### src/rtl/hcsr04_echo_emulator_pkg.sv
// Shared state encoding, distance conversion constants and default timing for the
// HC-SR04 echo emulator; the ultrasonic controller imports the same K_NUM/K_DEN.
package hcsr04_echo_emulator_pkg;

   typedef enum logic [2:0] {
      IDLE,
      TRIG_HI,
      BURST,
      ECHO,
      HOLDOFF
   } state_e;

   // distance_mm = floor(K_NUM * N / K_DEN), N = echo width in 50 MHz cycles
   localparam int unsigned K_NUM = 34;
   localparam int unsigned K_DEN = 10000;

   localparam int unsigned TRIG_MIN_CYCLES_DEF = 450;
   localparam int unsigned TRIG_MAX_CYCLES_DEF = 50000;
   localparam int unsigned BURST_CYCLES_DEF    = 10000;
   localparam int unsigned MAX_MM_DEF          = 4000;
   localparam int unsigned NO_OBJ_CYCLES_DEF   = 1900000;
   localparam int unsigned HOLDOFF_CYCLES_DEF  = 1000;

   localparam int unsigned CNT_W = 21;
   localparam int unsigned ACC_W = 14;
   localparam int unsigned MM_W  = 16;

   function automatic logic is_object(input logic [MM_W-1:0] d, input int unsigned max_mm);
      return (d != '0) && (32'(d) <= max_mm);
   endfunction

endpackage

### src/rtl/hcsr04_echo_emulator_trig_qualifier.sv
// Trigger front end: 2-flop synchronizer, edge detection and a saturating
// high-width counter that classifies each trigger fall as valid or invalid.
module trig_qualifier
   import hcsr04_echo_emulator_pkg::*;
#(
   parameter int unsigned TRIG_MIN_CYCLES = TRIG_MIN_CYCLES_DEF,
   parameter int unsigned TRIG_MAX_CYCLES = TRIG_MAX_CYCLES_DEF
) (
   input  logic clk_i,
   input  logic rst_ni,
   input  logic trig_i,
   output logic rise_o,
   output logic fall_valid_o,
   output logic fall_invalid_o
);

   localparam int unsigned      WID_W   = $clog2(TRIG_MAX_CYCLES + 2);
   localparam logic [WID_W-1:0] WID_SAT = WID_W'(TRIG_MAX_CYCLES + 1);
   localparam logic [WID_W-1:0] WID_MIN = WID_W'(TRIG_MIN_CYCLES);
   localparam logic [WID_W-1:0] WID_MAX = WID_W'(TRIG_MAX_CYCLES);

   logic             sync1_q;
   logic             trig_s_q;
   logic             trig_q;
   logic [1:0]       fill_q;
   logic             armed_q, armed_d;
   logic [WID_W-1:0] width_q, width_d;
   logic             fall;
   logic             width_ok;

   always_comb begin
      width_d = width_q;
      if (trig_s_q) begin
         if (!trig_q) begin
            width_d = WID_W'(1);
         end else if (width_q != WID_SAT) begin
            width_d = width_q + WID_W'(1);
         end
      end
      // Rises only count once trig_s has been seen low with a filled pipeline,
      // so a trigger already high when reset releases is ignored.
      armed_d  = armed_q | (fill_q[1] & ~trig_s_q);
      fall     = trig_q & ~trig_s_q;
      width_ok = (width_q >= WID_MIN) && (width_q <= WID_MAX);
   end

   assign rise_o         = trig_s_q & ~trig_q & armed_q;
   assign fall_valid_o   = fall & width_ok;
   assign fall_invalid_o = fall & ~width_ok;

   always_ff @(posedge clk_i) begin
      if (!rst_ni) begin
         sync1_q  <= 1'b0;
         trig_s_q <= 1'b0;
         trig_q   <= 1'b0;
         fill_q   <= '0;
         armed_q  <= 1'b0;
         width_q  <= '0;
      end else begin
         sync1_q  <= trig_i;
         trig_s_q <= sync1_q;
         trig_q   <= trig_s_q;
         fill_q   <= {fill_q[0], 1'b1};
         armed_q  <= armed_d;
         width_q  <= width_d;
      end
   end

endmodule

### src/rtl/hcsr04_echo_emulator.sv
// HC-SR04 sensor emulator: qualifies a trigger, waits the burst delay, then drives
// an echo whose width is the exact inverse of floor(34*N/10000) millimetres.
module hcsr04_echo_emulator
   import hcsr04_echo_emulator_pkg::*;
#(
   parameter int unsigned TRIG_MIN_CYCLES = TRIG_MIN_CYCLES_DEF,
   parameter int unsigned TRIG_MAX_CYCLES = TRIG_MAX_CYCLES_DEF,
   parameter int unsigned BURST_CYCLES    = BURST_CYCLES_DEF,
   parameter int unsigned MAX_MM          = MAX_MM_DEF,
   parameter int unsigned NO_OBJ_CYCLES   = NO_OBJ_CYCLES_DEF,
   parameter int unsigned HOLDOFF_CYCLES  = HOLDOFF_CYCLES_DEF
) (
   input  logic            clk_50M,
   input  logic            reset,
   input  logic            trig_in,
   input  logic [MM_W-1:0] distance_mm,
   output logic            echo_out,
   output logic            busy,
   output logic            trig_err
);

   // Burst compares against BURST_CYCLES (not -1) to give the B+3 trig-to-echo latency.
   localparam logic [CNT_W-1:0] BURST_LAST   = CNT_W'(BURST_CYCLES);
   localparam logic [CNT_W-1:0] NO_OBJ_LAST  = CNT_W'(NO_OBJ_CYCLES - 1);
   localparam logic [CNT_W-1:0] HOLDOFF_LAST = CNT_W'(HOLDOFF_CYCLES - 1);
   localparam logic [ACC_W-1:0] ACC_STEP     = ACC_W'(K_NUM);
   localparam logic [ACC_W-1:0] ACC_DEN      = ACC_W'(K_DEN);

   logic trig_rise;
   logic fall_valid;
   logic fall_invalid;

   trig_qualifier #(
      .TRIG_MIN_CYCLES(TRIG_MIN_CYCLES),
      .TRIG_MAX_CYCLES(TRIG_MAX_CYCLES)
   ) u_trig_qualifier (
      .clk_i         (clk_50M),
      .rst_ni        (reset),
      .trig_i        (trig_in),
      .rise_o        (trig_rise),
      .fall_valid_o  (fall_valid),
      .fall_invalid_o(fall_invalid)
   );

   state_e            state_q, state_d;
   logic [CNT_W-1:0]  cnt_q, cnt_d;
   logic [ACC_W-1:0]  acc_q, acc_d;
   logic [ACC_W-1:0]  acc_sum;
   logic              acc_wrap;
   logic [MM_W-1:0]   mm_q, mm_d;
   logic [MM_W-1:0]   mm_next;
   logic [MM_W-1:0]   d_lat_q, d_lat_d;
   logic              obj_q, obj_d;
   logic              echo_q, echo_d;
   logic              busy_q, busy_d;
   logic              err_q, err_d;

   always_comb begin
      acc_sum  = acc_q + ACC_STEP;
      acc_wrap = (acc_sum >= ACC_DEN);
      mm_next  = mm_q + {{(MM_W-1){1'b0}}, acc_wrap};
   end

   always_comb begin
      state_d = state_q;
      cnt_d   = cnt_q;
      acc_d   = acc_q;
      mm_d    = mm_q;
      d_lat_d = d_lat_q;
      obj_d   = obj_q;
      echo_d  = echo_q;
      busy_d  = busy_q;
      err_d   = 1'b0;

      unique case (state_q)
         IDLE: begin
            if (trig_rise) begin
               state_d = TRIG_HI;
            end
         end

         TRIG_HI: begin
            if (fall_valid) begin
               d_lat_d = distance_mm;
               obj_d   = is_object(distance_mm, MAX_MM);
               busy_d  = 1'b1;
               cnt_d   = '0;
               state_d = BURST;
            end else if (fall_invalid) begin
               err_d   = 1'b1;
               state_d = IDLE;
            end
         end

         BURST: begin
            if (cnt_q == BURST_LAST) begin
               echo_d  = 1'b1;
               cnt_d   = '0;
               acc_d   = '0;
               mm_d    = '0;
               state_d = ECHO;
            end else begin
               cnt_d = cnt_q + CNT_W'(1);
            end
         end

         ECHO: begin
            if (obj_q) begin
               // Fractional mm accumulator; the echo ends on the cycle the
               // whole-mm count reaches the latched distance.
               acc_d = acc_wrap ? (acc_sum - ACC_DEN) : acc_sum;
               mm_d  = mm_next;
               if (acc_wrap && (mm_next == d_lat_q)) begin
                  echo_d  = 1'b0;
                  cnt_d   = '0;
                  state_d = HOLDOFF;
               end
            end else if (cnt_q == NO_OBJ_LAST) begin
               echo_d  = 1'b0;
               cnt_d   = '0;
               state_d = HOLDOFF;
            end else begin
               cnt_d = cnt_q + CNT_W'(1);
            end
         end

         HOLDOFF: begin
            if (cnt_q == HOLDOFF_LAST) begin
               busy_d  = 1'b0;
               cnt_d   = '0;
               state_d = IDLE;
            end else begin
               cnt_d = cnt_q + CNT_W'(1);
            end
         end

         default: begin
            state_d = IDLE;
            echo_d  = 1'b0;
            busy_d  = 1'b0;
            cnt_d   = '0;
         end
      endcase
   end

   always_ff @(posedge clk_50M) begin
      if (!reset) begin
         state_q <= IDLE;
         cnt_q   <= '0;
         acc_q   <= '0;
         mm_q    <= '0;
         d_lat_q <= '0;
         obj_q   <= 1'b0;
         echo_q  <= 1'b0;
         busy_q  <= 1'b0;
         err_q   <= 1'b0;
      end else begin
         state_q <= state_d;
         cnt_q   <= cnt_d;
         acc_q   <= acc_d;
         mm_q    <= mm_d;
         d_lat_q <= d_lat_d;
         obj_q   <= obj_d;
         echo_q  <= echo_d;
         busy_q  <= busy_d;
         err_q   <= err_d;
      end
   end

   assign echo_out = echo_q;
   assign busy     = busy_q;
   assign trig_err = err_q;

endmodule

### config.mk
export PLATFORM = ihp-sg13g2
export DESIGN_NAME = hcsr04_echo_emulator
export DESIGN_NICKNAME = d
export VERILOG_FILES = /design/src/rtl/hcsr04_echo_emulator_pkg.sv /design/src/rtl/hcsr04_echo_emulator_trig_qualifier.sv /design/src/rtl/hcsr04_echo_emulator.sv
export SDC_FILE = /design/constraint.sdc
export NUM_CORES = 1
export LEC_CHECK = 0
export ABC_AREA = 1
export BUFFER_PORTS_ARGS = -buffer_cell sg13g2_buf_2
export CAP_MARGIN = 30
export CORE_MARGIN = 25
export CORE_UTILIZATION = 45
export CTS_CLUSTER_DIAMETER = 120
export DETAILED_ROUTE_END_ITERATION = 12
export PLACE_DENSITY_LB_ADDON = 0.3
export SYNTH_ARGS = -nofsm -noshare
export SYNTH_HDL_FRONTEND = slang
export SYNTH_SLANG_ARGS = --single-unit
### constraint.sdc
create_clock -name clk_50M -period 5.9 [get_ports clk_50M]
set_input_delay 0.885 -clock clk_50M [delete_from_list [all_inputs] [get_ports clk_50M]]
set_output_delay 0.885 -clock clk_50M [all_outputs]
set_load 0.02 [all_outputs]
==> flow_summary_export.csv, run 1 <==
group,metric,value,unit
outcome,outcome,"complete, but fails checks",
outcome,violations,"max-fanout violations",
floorplan,rows,39,
clock_network,clk_pin_slew_worst_paths,30,ps
synth,synth-seq-area-share,0.4470,
synth,ys_types,33,
clock_network,cts_hold_buf,0,
clock_network,htree_levels,4,
global_route,grt_util_metal4,0.0001059,
synth,synth_largest_area_cell,"dfrbpq_1",
synth,postSynthAreaPerCell,13.16,um2
routing,drtIter0Drc,236,
synth,netlist_instances,791,
floorplan,tapCellCount,0,
routing,drtAntennaViolNets,0,
global_route,grt_busiest_layer,"Metal2",
timing,final.setup_skew,18.46,ps
critical_path,cp.arrival,3620,ps
floorplan,fp.dieW,202.1,um
final_layout,area_delta_synth_final,15.70,%
final_layout,diodes,0,
final_layout,drive_gt1_frac,0.07923,
global_route,grt_usage,0.05527,
clock_network,cts_sinks,95,
clock_network,cts_buffer_depth,2,
synth,synth_top_area_share,0.4470,
global_route,grt-ovfl-total,0,
critical_path,r2r_start,"acc_q[1]",
floorplan,start_util,0.4671,
place,place.detailed.hpwl,12820,um
routing,drc_errors,0,
routing,wl_metal3,7083,um
clock_network,cts_setup_buffers,0,
final_layout,utilization,0.5404,
global_route,grt_max_degree,17,
worst_hold_path,min_path_cells,2,
synth,ys_ff_latch,95,
critical_path,crit_top_cell,"nand2_2",
global_route,grtUsagemetal2,0.1346,
routing,dr_wl_metal4,316,um
global_route,antenna_found_initial,0,
timing,finalSetupViolCount,0,
critical_path,r2r.worst_path.cells,27,
place,port_buffers,21,
critical_path,startpoint_type,"flip-flop",
synth,yosys-top-cells-area,"dfrbpq_1 45%, nand2_1 10%, nor2_1 6.7%",
clock_network,postCtsResizedCells,0,
critical_path,slowest_stage,"nand4_1",
routing,via_count,4980,
clock_network,cts_buffers,17,
global_route,grt_pass1_wl,27510,um
pwr,p_per_area,167.6,nW/um2
pwr,p_leak,682.9,nW
timing,maxSlewViolCount,0,
global_route,grt_use_metal3,0.09086,
routing,vias_per_cell,5.332,
worst_hold_path,hp-start,"u_trig_qualifier.fill_q[0]",
timing,period_needed,3451,ps
clock_network,cts_tree,"done",
critical_path,end_kind,"flip-flop",
routing,dr.pass1.iters,4,
final_layout,nNetsFinal,954,
floorplan,ios,22,
pwr,ir_drop,3.685,mV
clock_network,clockRootBuffer,"buf_8",
floorplan,dieArea,40850,um2
timing,tightest_slew,379.0,ps
critical_path,required,6070,ps
job,maxCapViolCount,0,
final_layout,stdcell_count,934,
critical_path,startpoint,"acc_q[1]",
routing,wl_metal2,8935,um
routing,finalWirelength,16340,um
timing,tns,0,ps
synth,syn_area,10410,um2
timing,fmaxAchievable,289.8,MHz
critical_path,critPathMaxStageDelay,230,ps
clock_network,clk_latency,310,ps
critical_path,crit_type,"reg2reg",
timing,slew_headroom,0.8489,
critical_path,crit_fanout,8,
place,dpl.cell_count,916,
timing,period_share,0.5850,
place,gp_congestion,0.4475,
timing,grt_setup_unrepaired,"no",
routing,routedWlPerCell,17.49,um
global_route,grt_pass1_vias,4981,
timing,drv_fanout,1,
timing,final-hold-violation-count,0,
floorplan,core-area,22290,um2
worst_hold_path,hp-class,"reg2reg",
synth,ys_warn_count,1,
floorplan,dieHeight,202.1,um
[cell usage in the layout, fill, tap and decap left out, types with 21 or more instances in the layout]
cell type | netlist | layout
tiehi | 1 | 95
inv_1 | 118 | 119
nor2_1 | 96 | 96
nand3_1 | 73 | 73
o21ai_1 | 35 | 35
nor3_1 | 28 | 28
buf_1 | 19 | 34
dfrbpq_1 | 95 | 95
buf_2 | 2 | 21
a21oi_1 | 48 | 48
nand2_1 | 146 | 146
[cell families (layout without fill, tap and decap cells)]
family | Yosys count | in the layout | share of synthesized area
AND/OR/NAND/NOR | 437 | 437 | 0.3540
other | 1 | 95 | 0.0006971
flip-flops | 95 | 95 | 0.4470
buffers and inverters | 143 | 192 | 0.08645
AO/OA/AOI/OAI | 100 | 100 | 0.09093
XOR/XNOR | 15 | 15 | 0.02091
[sequential cells by signal, indices dropped and copies added, names as in the netlist]
signal and flops:
cnt_q 21, d_lat_q 16, mm_q 16, u_trig_qualifier.width_q 16, acc_q 13, state_q 3
u_trig_qualifier.fill_q 2, busy 1, echo_out 1, obj_q 1, trig_err 1, u_trig_qualifier.armed_q 1
u_trig_qualifier.sync1_q 1, u_trig_qualifier.trig_q 1, u_trig_qualifier.trig_s_q 1
[where the power goes]
part,total (W),switching [W],internal [W]
combinational,0.000402,0.000253,0.000149
clock,0.000593,0.000187,0.000406
sequential,0.00102,0.0000460,0.000977
[cell usage after synthesis (all sizes together)]
| master | n |
|---|---|
| a21o | 1 |
| a21oi | 48 |
| a221oi | 2 |
| a22oi | 14 |
| and2 | 3 |
| and3 | 1 |
| and4 | 1 |
| buf | 24 |
| dfrbpq | 95 |
| inv | 119 |
| nand2 | 155 |
| nand2b | 16 |
| nand3 | 73 |
| nand3b | 3 |
| nand4 | 15 |
| nor2 | 116 |
| nor2b | 10 |
| nor3 | 32 |
| nor4 | 12 |
| o21ai | 35 |
| tiehi | 1 |
| xnor2 | 8 |
| xor2 | 7 |
[through the flow]
stage	total power, W	hold slack [ps]	instance area (um2)	setup WS [ps]
floorplan	0.001351	241.2	11090	3049
global placement	0.001430	245.1	11290	2600
detailed placement	0.001431	254.6	11290	2476
CTS	0.002034	263.2	12050	2461
global route	0.002120	272.5	12050	2014
finish	0.002019	260.3	12050	2449
[cell type report]
cell class	instances	area, um2
Clock inverter	1	5.443
Clock buffer	17	749.3
Timing Repair Buffer	55	437.3
Multi-Input combinational cell	552	4850
Tie cell	95	689.5
Fill cell	1310	10240
Sequential cell	95	4654
Inverter	119	660.4
[worst max-delay path, delay by kind of cell (launching register included)]
kind | cells | cell delay [ps]
AND/OR/NAND/NOR | 25 | 2860
buffers and inverters | 2 | 270
flip-flops | 1 | 210
[layer usage]
layer / up-vias / share of wire
Metal1: 2824 / -
Metal2: 2086 / 0.55
Metal3: 70 / 0.43
Metal4: 0 / 0.019
Metal5: - / 0
[path summary, 6_finish.rpt]
kind / to / slack [ps]
setup / recovery: cnt_q[12] / 2450
hold / removal: u_trig_qualifier.fill_q[1] / 260
setup reg to reg: cnt_q[12] / 2450
hold reg to reg: u_trig_qualifier.fill_q[1] / 260
Note: power is estimated with default switching activity, not from simulation.
==> run 2, diff against run 1 <==
Settings changed: ABC_AREA 1 to 0.
Clock period 5.9 ns to 3.43 ns, I/O delays scaled along.
==> run 2 against run 1 <==
Effect of this change:
- the run still ends with max-fanout violations unresolved
- clock power rose by 75%
- register-to-register slack got worse by 1700 ps
- clock skew fell by 6.1 ps
- die area rose by 7.2%
- critical path depth fell by 16
- core utilization fell by 2.3 points
- final area rose by 5.4%
- wire length rose by 21%
- combinational power fell by 88%
- sequential cell count did not move
- largest cell class unchanged
==> flow_summary_export.csv, run 2 <==
group,metric,value,unit
final_layout,nNetsFinal,921,
floorplan,start_util,0.4649,
critical_path,required,3610,ps
place,port_buffers,21,
routing,vias_per_cell,5.999,
worst_hold_path,hp-class,"reg2reg",
routing,drc_errors,0,
synth,synth_largest_area_cell,"dfrbpq_1",
place,dpl_worst_slack,775.7,ps
timing,fmaxAchievable,371.4,MHz
routing,via_count,5405,
timing,tns,0,ps
global_route,grt_usage,0.06075,
clock_network,htree_levels,4,
pwr,p_leak,783.0,nW
global_route,grt_pass1_vias,5487,
clock_network,clk_latency,300,ps
final_layout,drive_gt1_frac,0.06215,
synth,ys_top_cells_by_count,"95 x dfrbpq_1, 75 x nor2_1, 73 x a21oi_1",
critical_path,startpoint_type,"flip-flop",
routing,drtAntennaViolNets,0,
global_route,grt_max_degree,17,
critical_path,slowest_stage,"a221oi_1",
synth,syn_area,11410,um2
final_layout,top_register,"cnt_q",
timing,period_share,0.7849,
clock_network,cts_setup_buffers,0,
place,place.detailed.hpwl,15370,um
critical_path,r2r_end,"cnt_q[11]",
timing,finalWorstSetupSlack,737.8,ps
critical_path,ff2ff_setup_slack,740,ps
global_route,grt_pass1_wl,32370,um
clock_network,cts_buffers,17,
synth,ys_types,37,
critical_path,r2r_start,"acc_q[1]",
routing,finalWirelength,19760,um
synth,yosysMostFrequentCell,"dfrbpq_1",
worst_hold_path,hold_end,"u_trig_qualifier.fill_q[1]",
final_layout,final_cell_mix,"95 x dfrbpq_1, 95 x tiehi, 75 x nor2_1, 73 x a21oi_1, 69 x nand2_1",
final_layout,area_delta_synth_final,11.26,%
timing,hold_ws,258.1,ps
final_layout,diodes,0,
critical_path,end_kind,"flip-flop",
final_layout,largest_reg_flops,21,
floorplan,rows,41,
clock_network,clockRootBuffer,"buf_8",
global_route,grt-ovfl-total,0,
floorplan,dieArea,43790,um2
clock_network,cts_buffer_depth,2,
pwr,power.total,0.002591,W
critical_path,crit_type,"reg2reg",
synth,ys_ff_latch,95,
worst_hold_path,min_path_cells,1,
synth,postSynthAreaPerCell,14.50,um2
timing,period_needed,2692,ps
final_layout,design_area,12700,um2
routing,dr.pass1.iters,4,
timing,grt_setup_unrepaired,"no",
clock_network,clk_pin_slew_worst_paths,30,ps
timing,drv_fanout,1,
critical_path,crit_fanout,8,
synth,netlist_instances,787,
critical_path,cp.arrival,2870,ps
job,maxCapViolCount,0,
routing,routedWlPerCell,21.93,um
floorplan,dieHeight,209.3,um
pwr,p_per_area,204.0,nW/um2
global_route,antenna_found_initial,0,
timing,finalSetupViolCount,0,
outcome,violations,"max-fanout violations",
synth,ys.flop_type,"dfrbpq_1",
critical_path,r2r.worst_path.cells,11,
critical_path,crit_chain,"and3_1, or2_2, a221oi_1, nor4_2, mux2_1, a221oi_1, nand3_1, a21oi_2, buf_1, buf_1, o21ai_1",
clock_network,cts_hold_buf,0,
routing,drtIter0Drc,319,
clock_network,cts_tree,"done",
timing,final-hold-violation-count,0,
timing,maxSlewViolCount,0,
pwr,ir_drop,2.993,mV
routing,dr_wl_metal4,463,um
routing,wl_metal3,9210,um
synth,synth-seq-area-share,0.4078,
worst_hold_path,hp-start,"u_trig_qualifier.fill_q[0]",
routing,wl_metal2,10080,um
synth,ys_warn_count,1,
floorplan,core-area,24550,um2
floorplan,ios,22,
timing,tightest_slew,578.3,ps
place,gp_congestion,0.4859,
timing,final.setup_skew,12.32,ps
floorplan,fp.dieW,209.3,um
synth,synth_top_area_share,0.4078,
critical_path,critPathMaxStageDelay,480,ps
outcome,outcome,"complete, but fails checks",
clock_network,cts_sinks,95,
timing,slew_headroom,0.7694,
clock_network,postCtsResizedCells,0,
place,dpl-instance-area,11940,um2
synth,yosys-top-cells-area,"dfrbpq_1 41%, a21oi_1 5.8%, nor2_1 4.8%",
floorplan,tapCellCount,0,
-- run 2: changes by cell type after synthesis, moves of 15 or more --
cell / change
buf_1: +19
or2_1: +17
a21oi_1: +25
nor2_1: -21
nand3_1: -42
o21ai_1: +22
nor2_2: -20
nand3b_1: +15
nand2_1: -77
inv_1: -88
and2_1: +20
nand2b_1: +18
-- run 2: report_power, final --
group           total, W  switching (W)  internal, W
clock network    0.00104       0.000336     0.000699
registers        0.00151     0.00000252      0.00151
logic          0.0000468      0.0000342    0.0000125
total            0.00259       0.000372      0.00222
-- run 2: per-stage QoR --
step,util,cells
global placement,0.4865,883
floorplan,-,881
CTS,0.5172,901
global route,0.5172,901
detailed placement,0.4865,883
finish,0.5172,901
-- run 2: cells by family after synthesis --
| kind of cell | synth area share |
|---|---|
| xor gates and xnor gates | 0.04070 |
| AOI/OAI and AO/OA | 0.1580 |
| and+or+nand+nor | 0.3081 |
| DFF | 0.4078 |
| muxes | 0.01113 |
| buffers and inverters | 0.07361 |
| other | 0.0006360 |
-- run 2: how the worst max path moves through the flow --
| stage | from | end | slack, ps | depth (start not counted) |
|---|---|---|---|---|
| floorplan | acc_q[1] | cnt_q[16] | 1560 | 14 |
| global placement | acc_q[1] | cnt_q[11] | 880 | 11 |
| detailed placement | acc_q[1] | cnt_q[11] | 780 | 11 |
| CTS | acc_q[1] | cnt_q[11] | 780 | 11 |
| global route | acc_q[1] | cnt_q[11] | 480 | 11 |
| finish | acc_q[1] | cnt_q[11] | 740 | 11 |
-- run 2: layer usage --
| layer | share of wire | up-vias | GRT usage |
|---|---|---|---|
| Metal1 | - | 2942 | - |
| Metal2 | 0.51 | 2381 | 0.1419 |
| Metal3 | 0.47 | 82 | 0.1044 |
| Metal4 | 0.023 | 0 | 0.0003933 |
| Metal5 | 0 | - | 0 |
-- run 2: area by class of cell --
| cell class | count | area [um2] |
|---|---|---|
| clock inverters | 1 | 5.443 |
| fillers | 1443 | 11850 |
| inverters | 31 | 170.6 |
| clock buffers | 17 | 749.3 |
| flip-flops and latches | 95 | 4654 |
| tie cells | 95 | 689.5 |
| repair buffers | 66 | 517.1 |
| multi-input cells | 596 | 5911 |
-- run 2: critical path: cells and delay by family, from the launching register on --
| family | cells | cell delay [ps] |
|---|---|---|
| compound gates | 4 | 1030 |
| simple gates | 4 | 800 |
| mux | 1 | 160 |
| buf+inv | 2 | 380 |
| flops | 1 | 210 |
